<file path="src/rtl/uart_pkg.sv">
// Shared UART definitions: receiver state encoding, parity modes, defaults.
package uart_pkg;

    typedef enum logic [2:0] {
        S_IDLE    = 3'd0,
        S_START   = 3'd1,
        S_DATA    = 3'd2,
        S_PARITY  = 3'd3,
        S_STOP    = 3'd4,
        S_BRKWAIT = 3'd5
    } rx_state_e;

    localparam int PAR_NONE = 0;
    localparam int PAR_ODD  = 1;
    localparam int PAR_EVEN = 2;

    localparam int DEF_OSR       = 16;
    localparam int DEF_DATA_BITS = 8;

endpackage

</file>
<file path="src/rtl/rx_ctrl_if.sv">
// RX FIFO write port: the receiver is master, the FIFO is slave.
interface rx_ctrl_if
    import uart_pkg::*;
#(
    parameter int DATA_BITS = DEF_DATA_BITS
);
    logic                 rx_fifo_wen;
    logic [DATA_BITS-1:0] rx_fifo_wdata;
    logic                 rx_fifo_full;

    modport master (output rx_fifo_wen, output rx_fifo_wdata, input rx_fifo_full);
    modport slave  (input rx_fifo_wen, input rx_fifo_wdata, output rx_fifo_full);
endinterface

</file>
<file path="src/rtl/rx_sft.sv">
// Bit-level receiver: rxd synchroniser, oversample counter, 3-sample
// majority vote, LSB-first shift register and frame FSM.
module rx_sft
    import uart_pkg::*;
#(
    parameter int OSR       = DEF_OSR,
    parameter int DATA_BITS = DEF_DATA_BITS,
    parameter int PARITY    = PAR_NONE
) (
    input  logic                 clk,
    input  logic                 rst,
    input  logic                 en,
    input  logic                 tick,
    input  logic                 rxd,
    output logic [DATA_BITS-1:0] data,
    output logic                 perr,
    output logic                 frm_zero,
    output logic                 stop_stb,
    output logic                 stop_bit,
    output logic                 busy
);
    localparam int CW = $clog2(OSR);
    localparam int BW = $clog2(DATA_BITS);
    localparam logic [CW-1:0] SMP0  = CW'(OSR/2 - 1);
    localparam logic [CW-1:0] SMP1  = CW'(OSR/2);
    localparam logic [CW-1:0] SMP2  = CW'(OSR/2 + 1);
    localparam logic [CW-1:0] LAST  = CW'(OSR - 1);
    localparam logic [BW-1:0] BLAST = BW'(DATA_BITS - 1);

    rx_state_e            st, nxt;
    logic [1:0]           rxs_q;
    logic                 rxs;
    logic [CW-1:0]        scnt;
    logic [BW-1:0]        bcnt;
    logic [1:0]           smp;
    logic [DATA_BITS-1:0] sreg;
    logic                 pbit;
    logic                 vote, at_vote, at_end, start_det;

    assign rxs       = rxs_q[1];
    assign vote      = (smp[0] & smp[1]) | (smp[0] & rxs) | (smp[1] & rxs);
    assign at_vote   = (scnt == SMP2);
    assign at_end    = (scnt == LAST);
    assign start_det = (st == S_IDLE) && !rxs;
    assign data      = sreg;

    // Two-flop synchroniser, idles high like the line
    always_ff @(posedge clk or negedge rst) begin
        if (!rst) rxs_q <= 2'b11;
        else      rxs_q <= {rxs_q[0], rxd};
    end

    // State register
    always_ff @(posedge clk or negedge rst) begin
        if (!rst) st <= S_IDLE;
        else      st <= nxt;
    end

    // Next-state: en low wins, otherwise only ticks advance the frame
    always_comb begin
        nxt = st;
        if (!en) begin
            nxt = S_IDLE;
        end else if (tick) begin
            case (st)
                S_IDLE:    if (!rxs) nxt = S_START;
                S_START:   if (at_vote && vote) nxt = S_IDLE;
                           else if (at_end)     nxt = S_DATA;
                S_DATA:    if (at_end && bcnt == BLAST)
                               nxt = (PARITY == PAR_NONE) ? S_STOP : S_PARITY;
                S_PARITY:  if (at_end) nxt = S_STOP;
                // decide mid stop bit so the next start edge is not missed
                S_STOP:    if (at_vote) nxt = vote ? S_IDLE : S_BRKWAIT;
                S_BRKWAIT: if (rxs) nxt = S_IDLE;
                default:   nxt = S_IDLE;
            endcase
        end
    end

    // Counters, vote samples, shift register and parity check
    always_ff @(posedge clk or negedge rst) begin
        if (!rst) begin
            scnt <= '0;
            bcnt <= '0;
            smp  <= 2'b00;
            sreg <= '0;
            pbit <= 1'b0;
            perr <= 1'b0;
        end else if (!en) begin
            scnt <= '0;
            bcnt <= '0;
        end else if (tick) begin
            if (st == S_IDLE || st == S_BRKWAIT) begin
                // the detecting tick is sample 0 of the start bit
                scnt <= start_det ? CW'(1) : '0;
                if (start_det) begin
                    bcnt <= '0;
                    perr <= 1'b0;
                end
            end else begin
                scnt <= at_end ? '0 : scnt + 1'b1;
                if (scnt == SMP0) smp[0] <= rxs;
                if (scnt == SMP1) smp[1] <= rxs;
                if (st == S_DATA && at_vote) sreg <= {vote, sreg[DATA_BITS-1:1]};
                if (st == S_DATA && at_end && bcnt != BLAST) bcnt <= bcnt + 1'b1;
                if (st == S_PARITY && at_vote) begin
                    pbit <= vote;
                    perr <= (^sreg) ^ vote ^ (PARITY == PAR_ODD);
                end
            end
        end
    end

    // Outputs: busy flag and the stop-vote strobe with its result
    always_comb begin
        busy     = (st != S_IDLE);
        stop_stb = en && tick && (st == S_STOP) && at_vote;
        stop_bit = vote;
        frm_zero = (sreg == '0) && ((PARITY == PAR_NONE) || !pbit);
    end

endmodule

</file>
<file path="src/rtl/rx_ctrl.sv">
// UART receive controller: turns each stop-bit decision into a FIFO write
// or a one-clk framing / parity / overrun / break pulse.
module rx_ctrl
    import uart_pkg::*;
#(
    parameter int OSR       = DEF_OSR,
    parameter int DATA_BITS = DEF_DATA_BITS,
    parameter int PARITY    = PAR_NONE
) (
    input  logic      clk,
    input  logic      rst,
    input  logic      en,
    input  logic      tick,
    input  logic      rxd,
    rx_ctrl_if.master rx_fifo,
    output logic      rx_work,
    output logic      frame_err,
    output logic      par_err,
    output logic      ovr_err,
    output logic      brk_det
);
    logic [DATA_BITS-1:0] data, wdata_q;
    logic                 perr, frm_zero, stop_stb, stop_bit, busy;
    logic                 wen_q;

    rx_sft #(.OSR(OSR), .DATA_BITS(DATA_BITS), .PARITY(PARITY)) u_sft (
        .clk      (clk),
        .rst      (rst),
        .en       (en),
        .tick     (tick),
        .rxd      (rxd),
        .data     (data),
        .perr     (perr),
        .frm_zero (frm_zero),
        .stop_stb (stop_stb),
        .stop_bit (stop_bit),
        .busy     (busy)
    );

    assign rx_work               = busy;
    assign rx_fifo.rx_fifo_wen   = wen_q;
    assign rx_fifo.rx_fifo_wdata = wdata_q;

    // One-clk result pulses; write data is held between writes
    always_ff @(posedge clk or negedge rst) begin
        if (!rst) begin
            wen_q     <= 1'b0;
            wdata_q   <= '0;
            frame_err <= 1'b0;
            par_err   <= 1'b0;
            ovr_err   <= 1'b0;
            brk_det   <= 1'b0;
        end else begin
            wen_q     <= 1'b0;
            frame_err <= 1'b0;
            par_err   <= 1'b0;
            ovr_err   <= 1'b0;
            brk_det   <= 1'b0;
            if (stop_stb) begin
                if (stop_bit) begin
                    if (rx_fifo.rx_fifo_full) begin
                        ovr_err <= 1'b1;
                    end else begin
                        wen_q   <= 1'b1;
                        wdata_q <= data;
                    end
                    par_err <= perr;
                end else if (frm_zero) begin
                    brk_det <= 1'b1;
                end else begin
                    frame_err <= 1'b1;
                end
            end
        end
    end

endmodule
</file>
<file path="src/flat_wrapper.sv">
// flat-port wrapper written by rule: the top's interface ports become plain ports
module rx_ctrl_flat import uart_pkg::*;
#(
    parameter int OSR       = DEF_OSR,
    parameter int DATA_BITS = DEF_DATA_BITS,
    parameter int PARITY    = PAR_NONE
)
  (clk, rst, en, tick, rxd, rx_work, frame_err, par_err, ovr_err, brk_det, rx_fifo_rx_fifo_wen, rx_fifo_rx_fifo_wdata, rx_fifo_rx_fifo_full);
  rx_ctrl_if #(.DATA_BITS(DATA_BITS)) rx_fifo_i ();
  input  logic clk;
  input  logic rst;
  input  logic en;
  input  logic tick;
  input  logic rxd;
  output logic rx_work;
  output logic frame_err;
  output logic par_err;
  output logic ovr_err;
  output logic brk_det;
  output wire logic [$bits(rx_fifo_i.rx_fifo_wen)-1:0] rx_fifo_rx_fifo_wen;
  output wire logic [$bits(rx_fifo_i.rx_fifo_wdata)-1:0] rx_fifo_rx_fifo_wdata;
  input wire logic [$bits(rx_fifo_i.rx_fifo_full)-1:0] rx_fifo_rx_fifo_full;
  assign rx_fifo_rx_fifo_wen = rx_fifo_i.rx_fifo_wen;
  assign rx_fifo_rx_fifo_wdata = rx_fifo_i.rx_fifo_wdata;
  assign rx_fifo_i.rx_fifo_full = rx_fifo_rx_fifo_full;
  rx_ctrl #(.OSR(OSR), .DATA_BITS(DATA_BITS), .PARITY(PARITY)) u_core (.clk(clk), .rst(rst), .en(en), .tick(tick), .rxd(rxd), .rx_fifo(rx_fifo_i), .rx_work(rx_work), .frame_err(frame_err), .par_err(par_err), .ovr_err(ovr_err), .brk_det(brk_det));
endmodule
</file>
<file path="config.mk">
export PLATFORM = ihp-sg13g2
export DESIGN_NAME = rx_ctrl_flat
export DESIGN_NICKNAME = d
export VERILOG_FILES = /design/src/rtl/uart_pkg.sv /design/src/rtl/rx_ctrl_if.sv /design/src/rtl/rx_sft.sv /design/src/rtl/rx_ctrl.sv /design/src/flat_wrapper.sv
export SDC_FILE = /design/constraint.sdc
export NUM_CORES = 1
export LEC_CHECK = 0
export BUFFER_PORTS_ARGS = -buffer_cell sg13g2_buf_2
export CAP_MARGIN = 30
export CORE_MARGIN = 20
export CORE_UTILIZATION = 55
export DETAILED_ROUTE_END_ITERATION = 8
export PLACE_DENSITY = 0.77
export RECOVER_POWER = 25
export SYNTH_ARGS = -nofsm -noshare
export SYNTH_HDL_FRONTEND = slang
export SYNTH_SLANG_ARGS = --single-unit
</file>
<file path="constraint.sdc">
create_clock -name clk -period 1.79 [get_ports clk]
set_clock_uncertainty 0.1 [all_clocks]
set_input_delay 0.0895 -clock clk [delete_from_list [all_inputs] [get_ports clk]]
set_output_delay 0.0895 -clock clk [all_outputs]
set_load 0.01 [all_outputs]
</file>
==> impl_results.md, run 1 <==
- Multi-input logic area: 0.001388 mm²
- Final ANT Viol Nets: 0
- Post-route DRC: 0
- Max-cap violation count: 0
- CP max FO: 8
- Hold EP: u_core.u_sft.smp[1]
- Yosys warnings: 1
- Nets: 220
- Via density: 6.222
- Hold path depth: 3
- Fin Setup TNS: 0 ps
- CP Launch Type: flip-flop
- Outcome: complete, no violations
- Gr ovfl total: 0
- Max Slew Vio Count: 0
- Worst r2r dst: u_core.u_sft.data[3]
- Core area: 0.005550 mm²
- Number of global-route vias before repair: 1411
- Non-filler cells, final: 216
- Root Buffer: buf_4
- Worst path top cell family by delay: simple AND/OR/NAND/NOR gates
- Max-fanout violation count: 0
- Crit path kind: reg2reg
- Crit path arrival time: 1500 ps
- Max Root-Sink Buffers: 2
- Drt total wl: 5173 µm
- Storage element area: 0.001764 mm²
- CP Cell Sequence: inv_1, or3_1, nor3_1, nor2b_1, buf_1, mux2_1
- Port Buffers: 19
- Mapped Area: 0.003308 mm²
- Setup repair after global routing missed its margin: no
- Post-Syn Nets: 179
- Final Hold Viols: 0
- Synth Instances: 173
- Fraction of layout cells with a size suffix above 1: 0.09259
- Slew @ Worst Pin: 379.8 ps
- Reg clk slew, reported paths: 40 ps
- Design Area, Final: 0.003654 mm²
- Die Y-Extent: 117.6 µm
- DR WL/cell: 23.95 µm
- # hold bufs at CTS: 4
- Post-CTS setup buffers: 0
- Distinct cell type count after synthesis: 30
- Total die area: 0.01382 mm²
- Worst path required time: 1790 ps
- Worst path bufs/invs: 2
- FILL cells: 270
- CTS tree: done
- Critical-path top delay cell: dfrbpq_1
- Width of the die: 117.6 µm
- Post-Place Cell Area: 0.003464 mm²
- Dpl cells: 199
- Endpoints failing setup: 0
- Hold Crit Class: in2reg
- Initial Util: 0.5959
- Gr usage total: 0.05403
- Placer Congestion: 0.4965
- Clock Sinks: 36
- Post-route minimum period: 1500 ps
- Final cycle utilization of the critical path: 0.8383
- Kind of end point of the critical path: flip-flop
- HPWL Detailed: 4005 µm
- Site row count: 19
- Max Fclk: 666.4 MHz
- Reg2Reg Depth: 6
- Post-CTS sizing: 0
- R2R Path Start: u_core.u_sft.scnt[0]
- Final Power: 1.773 mW
- P&R area growth vs syn: 10.48%
- Total CTS buffers: 9
- Syn_area_per_cell: 19.12 µm²
- Drt first pass iters: 4
- Slew headroom: 0.8485
- VDD IR max: 2.898 mV
- Power Dens Cells: 485.1 mW/mm²
- Clock latency on the worst-skew pair: 220 ps
- Hold Crit Start: tick
- Total I/O pin count: 20
- R2r setup slk: 290 ps
- Sequential share of the synthesized area: 0.5332
- Initial antenna violation count: 0
- Leak: 136.7 nW
- Flops & latches, synth: 36
- Via count: 1344
- Top FF cell, synth: dfrbpq_1
- Max H-tree Level: 3
- N_taps: 0
- First DRT Iteration DRCs: 69
- Inserted Diodes: 0
- First-pass GRT wire length: 8380 µm
- Largest net degree at the start of global routing: 9
- Worst path max stage delay: 250 ps
-- layer usage --
| metal | GRT usage | vias up | routed length, µm |
|---|---|---|---|
| Metal5 | 0 | - | 0 |
| Metal1 | - | 722 | - |
| Metal2 | 0.1397 | 598 | 2822 |
| Metal3 | 0.08351 | 24 | 2222 |
| Metal4 | 0 | 0 | 128 |
-- worst min-delay path: cells and delay by family --
| family | cells | cell delay, ps |
|---|---|---|
| buffers and inverters | 1 | 80 |
| AO/OA/AOI/OAI | 1 | 60 |
| AND/OR/NAND/NOR | 1 | 70 |
-- power breakdown --
group	internal [mW]	switching, mW
combinational	0.109	0.151
sequential	1.12	0.0267
clock	0.190	0.174
total	1.42	0.351
-- cells by family after synthesis --
logic type,after synthesis,synth area share
flops,36,0.5332
mux,20,0.1097
xor+xnor,8,0.03511
compound gates,25,0.07509
simple gates,70,0.1997
buf+inv,14,0.04718
-- worst max path at each step --
stage / start / end / slack (ps) / cells after the start
after floorplan: u_core.u_sft.st[0] / u_core.rx_fifo.rx_fifo_wdata[4] / 520 / 6
after global placement: u_core.u_sft.scnt[2] / u_core.u_sft.data[4] / 380 / 6
after detailed placement: u_core.u_sft.scnt[2] / u_core.u_sft.data[3] / 290 / 6
after CTS: u_core.u_sft.scnt[2] / u_core.u_sft.data[3] / 290 / 6
after global routing: u_core.u_sft.scnt[2] / u_core.u_sft.data[3] / 200 / 6
final: u_core.u_sft.scnt[0] / u_core.u_sft.data[3] / 290 / 6
-- synthesized netlist by cell type (3+ instances only) --
cell / count / area [µm²]
xnor2_1: 8 / 116.1
a21oi_1: 7 / 63.50
a21o_1: 3 / 38.10
inv_1: 8 / 43.55
and2_1: 4 / 36.29
nand2_1: 11 / 79.83
o21ai_1: 9 / 81.65
a22oi_1: 6 / 65.09
dfrbpq_1: 36 / 1764
nor2b_1: 3 / 27.22
nand2b_1: 6 / 54.43
mux2_1: 20 / 362.9
nor4_1: 3 / 32.66
nor3_1: 9 / 81.65
nand4_1: 5 / 54.43
nand3_1: 5 / 45.36
nor2_1: 13 / 94.35
-- layout make-up --
type	instances	share of cell area
flip-flops and latches	36	0.4826
multi-input cells	123	0.3798
repair buffers	36	0.08391
clock buffers	9	0.03575
inverters	8	0.01192
clock inverters	4	0.005958
-- through the flow --
step	setup WS (ps)	hold slack, ps	util
final	289.5	18.22	0.6584
after global routing	198.8	27.90	0.6584
after CTS	286.6	8.542	0.6633
after detailed placement	294.4	88.45	0.6241
after global placement	383.7	84.50	0.6241
after floorplan	524.7	40.34	-
-- registers in the layout, summed over array words and instances, names as in the netlist --
name,count
u_core.brk_det,1
u_core.frame_err,1
u_core.ovr_err,1
u_core.par_err,1
u_core.rx_fifo.rx_fifo_wdata,8
u_core.rx_fifo.rx_fifo_wen,1
u_core.u_sft.bcnt,3
u_core.u_sft.data,8
u_core.u_sft.perr,1
u_core.u_sft.rxs_q,2
u_core.u_sft.scnt,4
u_core.u_sft.smp,2
u_core.u_sft.st,3
-- cell usage in the layout (no fill, tap or decap), drive strengths merged --
cell          n
buf          41
dfrbpq       36
mux2         20
nor2         14
inv          12
nand2        11
nor3         11
o21ai         9
xnor2         8
a21oi         7
nand2b        6
a22oi         6
nand4         5
nand3         5
and2          5
dlygate4sd3   4
nor4          4
nor2b         3
a21o          3
and3          2
or2           1
or3           1
or4           1
and4          1
(Power assumes the default switching activity.)
==> run 2, diff against run 1 <==
Clock period 1.79 ns to 1.47 ns, I/O delays scaled along.
==> run 2 against run 1 <==
Power rose by 22%. Sequential power up 21%. Setup slack got worse by 200 ps. Cell area up 0.70%. Via count up 2.8%. Sequential share of layout area is 0.33 points lower. Worst hold slack improved by 47 ps. Non-clock buffer count increased by 2. Die area did not move. Flip-flop and latch count unchanged. Largest cell class unchanged. Highest routed layer unchanged.
==> impl_results.md, run 2 (synthesis gave the netlist of run 1 again) <==
- Max Root-Sink Buffers: 2
- Hold Crit Class: in2reg
- Nets: 222
- Kind of end point of the critical path: flip-flop
- Gr ovfl total: 0
- Outcome: complete, no violations
- Total I/O pin count: 20
- Core area: 0.005550 mm²
- Max Slew Vio Count: 0
- Gr usage total: 0.05499
- Drt total wl: 5193 µm
- Reg clk slew, reported paths: 40 ps
- Crit path arrival time: 1380 ps
- Via count: 1382
- Leak: 137.0 nW
- Max-cap violation count: 0
- Slew @ Worst Pin: 254.2 ps
- Site row count: 19
- Most used cells in the layout excluding fill and tap cells: dfrbpq_1 (36), buf_1 (26), mux2_1 (20)
- Fin Setup TNS: 0 ps
- First-pass GRT wire length: 8524 µm
- Clock latency on the worst-skew pair: 220 ps
- P&R area growth vs syn: 11.25%
- CTS tree: done
- VDD IR max: 4.248 mV
- Power Dens Cells: 588.0 mW/mm²
- Post-route minimum period: 1380 ps
- Number of global-route vias before repair: 1467
- Max Fclk: 724.5 MHz
- Total CTS buffers: 9
- Final cycle utilization of the critical path: 0.9390
- CP max FO: 8
- Die Y-Extent: 117.6 µm
- Fraction of layout cells with a size suffix above 1: 0.1055
- DR WL/cell: 23.82 µm
- Width of the die: 117.6 µm
- Initial antenna violation count: 0
- Max H-tree Level: 3
- Clock Sinks: 36
- Final ANT Viol Nets: 0
- Non-filler cells, final: 218
- Post-route DRC: 0
- Final Power: 2.164 mW
- Crit path kind: reg2reg
- CP Launch Type: flip-flop
- HPWL Detailed: 4002 µm
- Placer Congestion: 0.4964
- Root Buffer: buf_4
- Hold Slack: 65.03 ps
- Post-CTS setup buffers: 0
- Port Buffers: 19
- Via density: 6.339
- Worst path required time: 1470 ps
- Slew headroom: 0.8986
- Total die area: 0.01382 mm²
- Final Hold Viols: 0
- Commonest non-fill, non-tap cell in the layout: dfrbpq_1
- Max-fanout violation count: 0
- Dpl cells: 201
- First DRT Iteration DRCs: 171
- Initial Util: 0.5959
- Largest net degree at the start of global routing: 9
- Setup repair after global routing missed its margin: no
- N_taps: 0
- Drt first pass iters: 4
- Inserted Diodes: 0
- Endpoints failing setup: 0
[run 2: cell types whose count changed in the layout (fill, tap and decap cells not counted), sizes merged]
cell  before  now
buf       41   43
[run 2: layout make-up]
type	instances	area, µm²
clock inverter	4	21.77
multi-input combinational	123	1388
sequential	36	1764
inverter	8	43.55
fill	265	1871
clock buffer	9	130.6
timing repair buffer	38	332.0
[run 2: layer usage]
layer   up-vias  routed length [µm]  GRT usage
Metal5        -                   0          0
Metal4        0                  79          0
Metal3       15                2345    0.08892
Metal2      641                2768     0.1370
Metal1      726                   -          -
[run 2: per-stage QoR]
step	setup WS (ps)	utilization	cell area, µm²
2_1_floorplan	204.7	-	3308
3_3_place_gp	140.3	0.6273	3482
3_5_place_dp	87.12	0.6273	3482
4_1_cts	69.85	0.6666	3700
5_1_grt	14.09	0.6630	3680
6_report	89.71	0.6630	3680
[run 2: power by group]
group | switching, mW | internal, mW
clock | 0.220 | 0.232
combinational | 0.185 | 0.133
sequential | 0.0275 | 1.37
[run 2: path summary, 6_finish.rpt]
kind	startpoint	end	slack, ps	cells after the start
max	u_core.u_sft.scnt[2]	u_core.u_sft.data[5]	90	6
min	tick	u_core.ovr_err	70	3
max reg2reg	u_core.u_sft.scnt[2]	u_core.u_sft.data[5]	90	6
min reg2reg	u_core.u_sft.rxs_q[0]	u_core.u_sft.rxs_q[1]	90	0
max in group asynchronous	rst	u_core.u_sft.data[0]	410	4
min in group asynchronous	rst	u_core.u_sft.rxs_q[1]	410	2
[run 2: worst max-delay path: stages (launching register included)]
cell	delay, ps
dfrbpq_1	220
nand2b_1	150
or3_1	190
nor3_1	140
nor2b_1	140
buf_4	150
mux2_1	170
[run 2: what timing repair did]
action / in CTS / in global routing
gates resized for setup: 0 / 1
setup endpoints to repair: 0 / 1
hold buffers: 4 / 0
endpoints found under the hold margin: 9 / 0
==> run 3, diff against run 2 <==
Settings changed: ABC_AREA from default to 0, CORE_UTILIZATION 55 to 52.
Clock period 1.47 ns to 1.1 ns, I/O delays scaled along.
==> run 3 against run 2 <==
The run now ends with negative setup slack unresolved. Cell area is 16% higher. Wire length is 23% higher. Worst hold slack lost 15 ps. Core utilization grew 5.0 points. Non-clock buffer count is 41 higher. Sequential power rose by 34%. First-iteration DRC count shrank 15%. Via count is 14% higher. Setup slack got worse by 290 ps. Global-route usage rose by 0.73 points. Critical path type unchanged.
==> impl_results.md, run 3 (synthesis gave the netlist of run 1 again) <==
- Crit path kind: reg2reg
- Slew headroom: 0.9083
- Die Y-Extent: 119.8 µm
- First-pass GRT wire length: 9662 µm
- Inserted Diodes: 0
- WL Metal3: 2686 µm
- Post-route DRC: 0
- Fin Setup TNS: -3657 ps
- Most used cells in the layout excluding fill and tap cells: buf_1 (45), dfrbpq_1 (31), buf_2 (24)
- Max H-tree Level: 3
- Hold Crit Class: in2reg
- Clock power share: 0.202
- Commonest non-fill, non-tap cell in the layout: buf_1
- Post-Place Cell Area: 0.003778 mm²
- P&R area growth vs syn: 29.07%
- HPWL Detailed: 4275 µm
- Switching share of power: 0.2219
- Setup repair after global routing missed its margin: yes
- Clock Sinks: 36
- Placer Congestion: 0.4810
- Logic pwr share: 0.240
- Leak: 139.4 nW
- Max Slew Vio Count: 0
- Number of global-route vias before repair: 1560
- Largest net degree at the start of global routing: 9
- Core area: 0.005988 mm²
- Final Hold Viols: 0
- Non-filler cells, final: 262
- R2R Path Start: u_core.u_sft.scnt[2]
- Final ANT Viol Nets: 0
- Drt total wl: 6409 µm
- Reg2Reg Depth: 7
- Root Buffer: buf_4
- Max-fanout violation count: 0
- Width of the die: 119.8 µm
- P_int: 2.594 mW
- Setup crit start: u_core.u_sft.scnt[2]
- CP max FO: 3
- P_sw: 739.7 µW
- Metal2 WL: 3464 µm
- Hold path depth: 4
- Nets: 263
- Design Area, Final: 0.004269 mm²
- Total I/O pin count: 20
- CP Cell Sequence: nand2b_1, or3_1, buf_8, o21ai_1, a21o_1, nand2_2, mux2_1
- WL Metal4: 258 µm
- Endpoints failing setup: 34
- Clock latency on the worst-skew pair: 230 ps
- Worst path max stage delay: 190 ps
- Initial Util: 0.5524
- Drt first pass iters: 4
- Initial antenna violation count: 0
- Kind of end point of the critical path: flip-flop
- Reg clk slew, reported paths: 40 ps
- Final cycle utilization of the critical path: 1.178
- Max-cap violation count: 0
- Via count: 1582
- Gr ovfl total: 0
- Critical-path top delay cell: dfrbpq_2
- Max Root-Sink Buffers: 2
- Outcome: finished with violations
- DR top layer: Metal4
- VDD IR max: 6.499 mV
- Worst path required time: 1110 ps
- Post-route minimum period: 1295 ps
- Total die area: 0.01434 mm²
- Dpl cells: 228
- First DRT Iteration DRCs: 145
- Fraction of layout cells with a size suffix above 1: 0.2710
- DR WL/cell: 24.46 µm
- N_taps: 0
- Site row count: 20
- Max Fclk: 771.9 MHz
- Power Dens Cells: 780.9 mW/mm²
- Via density: 6.038
- Failing checks: negative setup slack
- Port Buffers: 19
- Slew @ Worst Pin: 229.9 ps
- CTS tree: done
- Hold Crit Start: en
- CP Launch Type: flip-flop
- Gr usage total: 0.06228
- Post-route setup slack: -195.4 ps
- Crit path arrival time: 1310 ps
- Seq pwr share: 0.557
- Total CTS buffers: 9
## run 3: cell count changes in the layout (fill, tap and decap cells not counted), moves of 5 or more
| cell | previous run | this run |
|---|---|---|
| dfrbpq_2 | 0 | 5 |
| buf_8 | 0 | 8 |
| buf_1 | 26 | 45 |
| nor3_1 | 9 | 1 |
| nor3_2 | 2 | 10 |
| dfrbpq_1 | 36 | 31 |
| buf_2 | 7 | 24 |
## run 3: final timing paths
check / slack (ps) / to
setup / recovery: -200 / u_core.u_sft.st[0]
max in group asynchronous: 10 / u_core.u_sft.data[7]
setup reg to reg: -200 / u_core.u_sft.st[0]
hold / removal: 50 / u_core.u_sft.scnt[0]
hold reg to reg: 110 / u_core.u_sft.rxs_q[1]
min in group asynchronous: 370 / u_core.rx_fifo.rx_fifo_wdata[5]
## run 3: area by class of cell
class	count	area, µm²
Sequential cell	36	1773
Fill cell	257	1718
Multi-Input combinational cell	123	1488
Timing Repair Buffer	79	791.1
Clock buffer	12	152.4
Inverter	8	43.55
Clock inverter	4	21.77
## run 3: layer usage
| layer | vias to the layer above | GRT usage |
|---|---|---|
| Metal2 | 725 | 0.1609 |
| Metal3 | 46 | 0.09641 |
| Metal1 | 811 | - |
| Metal5 | - | 0 |
| Metal4 | 0 | 0 |
## run 3: stage by stage
stage / setup WS [ps] / hold slack, ps / utilization / power, mW
after floorplan: -142.8 / 5.838 / - / 2.243
after global placement: -156.1 / 66.89 / 0.6309 / 2.392
after detailed placement: -168.3 / 67.62 / 0.6309 / 2.416
after CTS: -139.6 / 37.09 / 0.6942 / 3.204
after global routing: -242.5 / 46.94 / 0.7130 / 3.461
final: -195.4 / 50.23 / 0.7130 / 3.334
## run 3: timing repair
item | 4_1_cts | 5_1_grt
pin swaps | 20 | 8
endpoints found under the setup margin | 34 | 35
hold buffers | 4 | 0
endpoints found under the hold margin | 8 | 0
setup buffers | 8 | 6
gates resized for setup | 13 | 15
## run 3: worst max-delay path, delay by kind of cell, from the launching register on
kind / cells / cell delay, ps
buf+inv: 1 / 100
simple gates: 3 / 350
flops: 1 / 190
compound gates: 2 / 290
mux: 1 / 150
## run 3: power by group through the flow
stage	Clock [mW]	Combinational, mW	Sequential, mW
floorplan	0	0.362	1.88
global placement	0	0.519	1.87
detailed placement	0	0.541	1.88
CTS	0.687	0.660	1.86
global route	0.748	0.854	1.86
finish	0.675	0.801	1.86
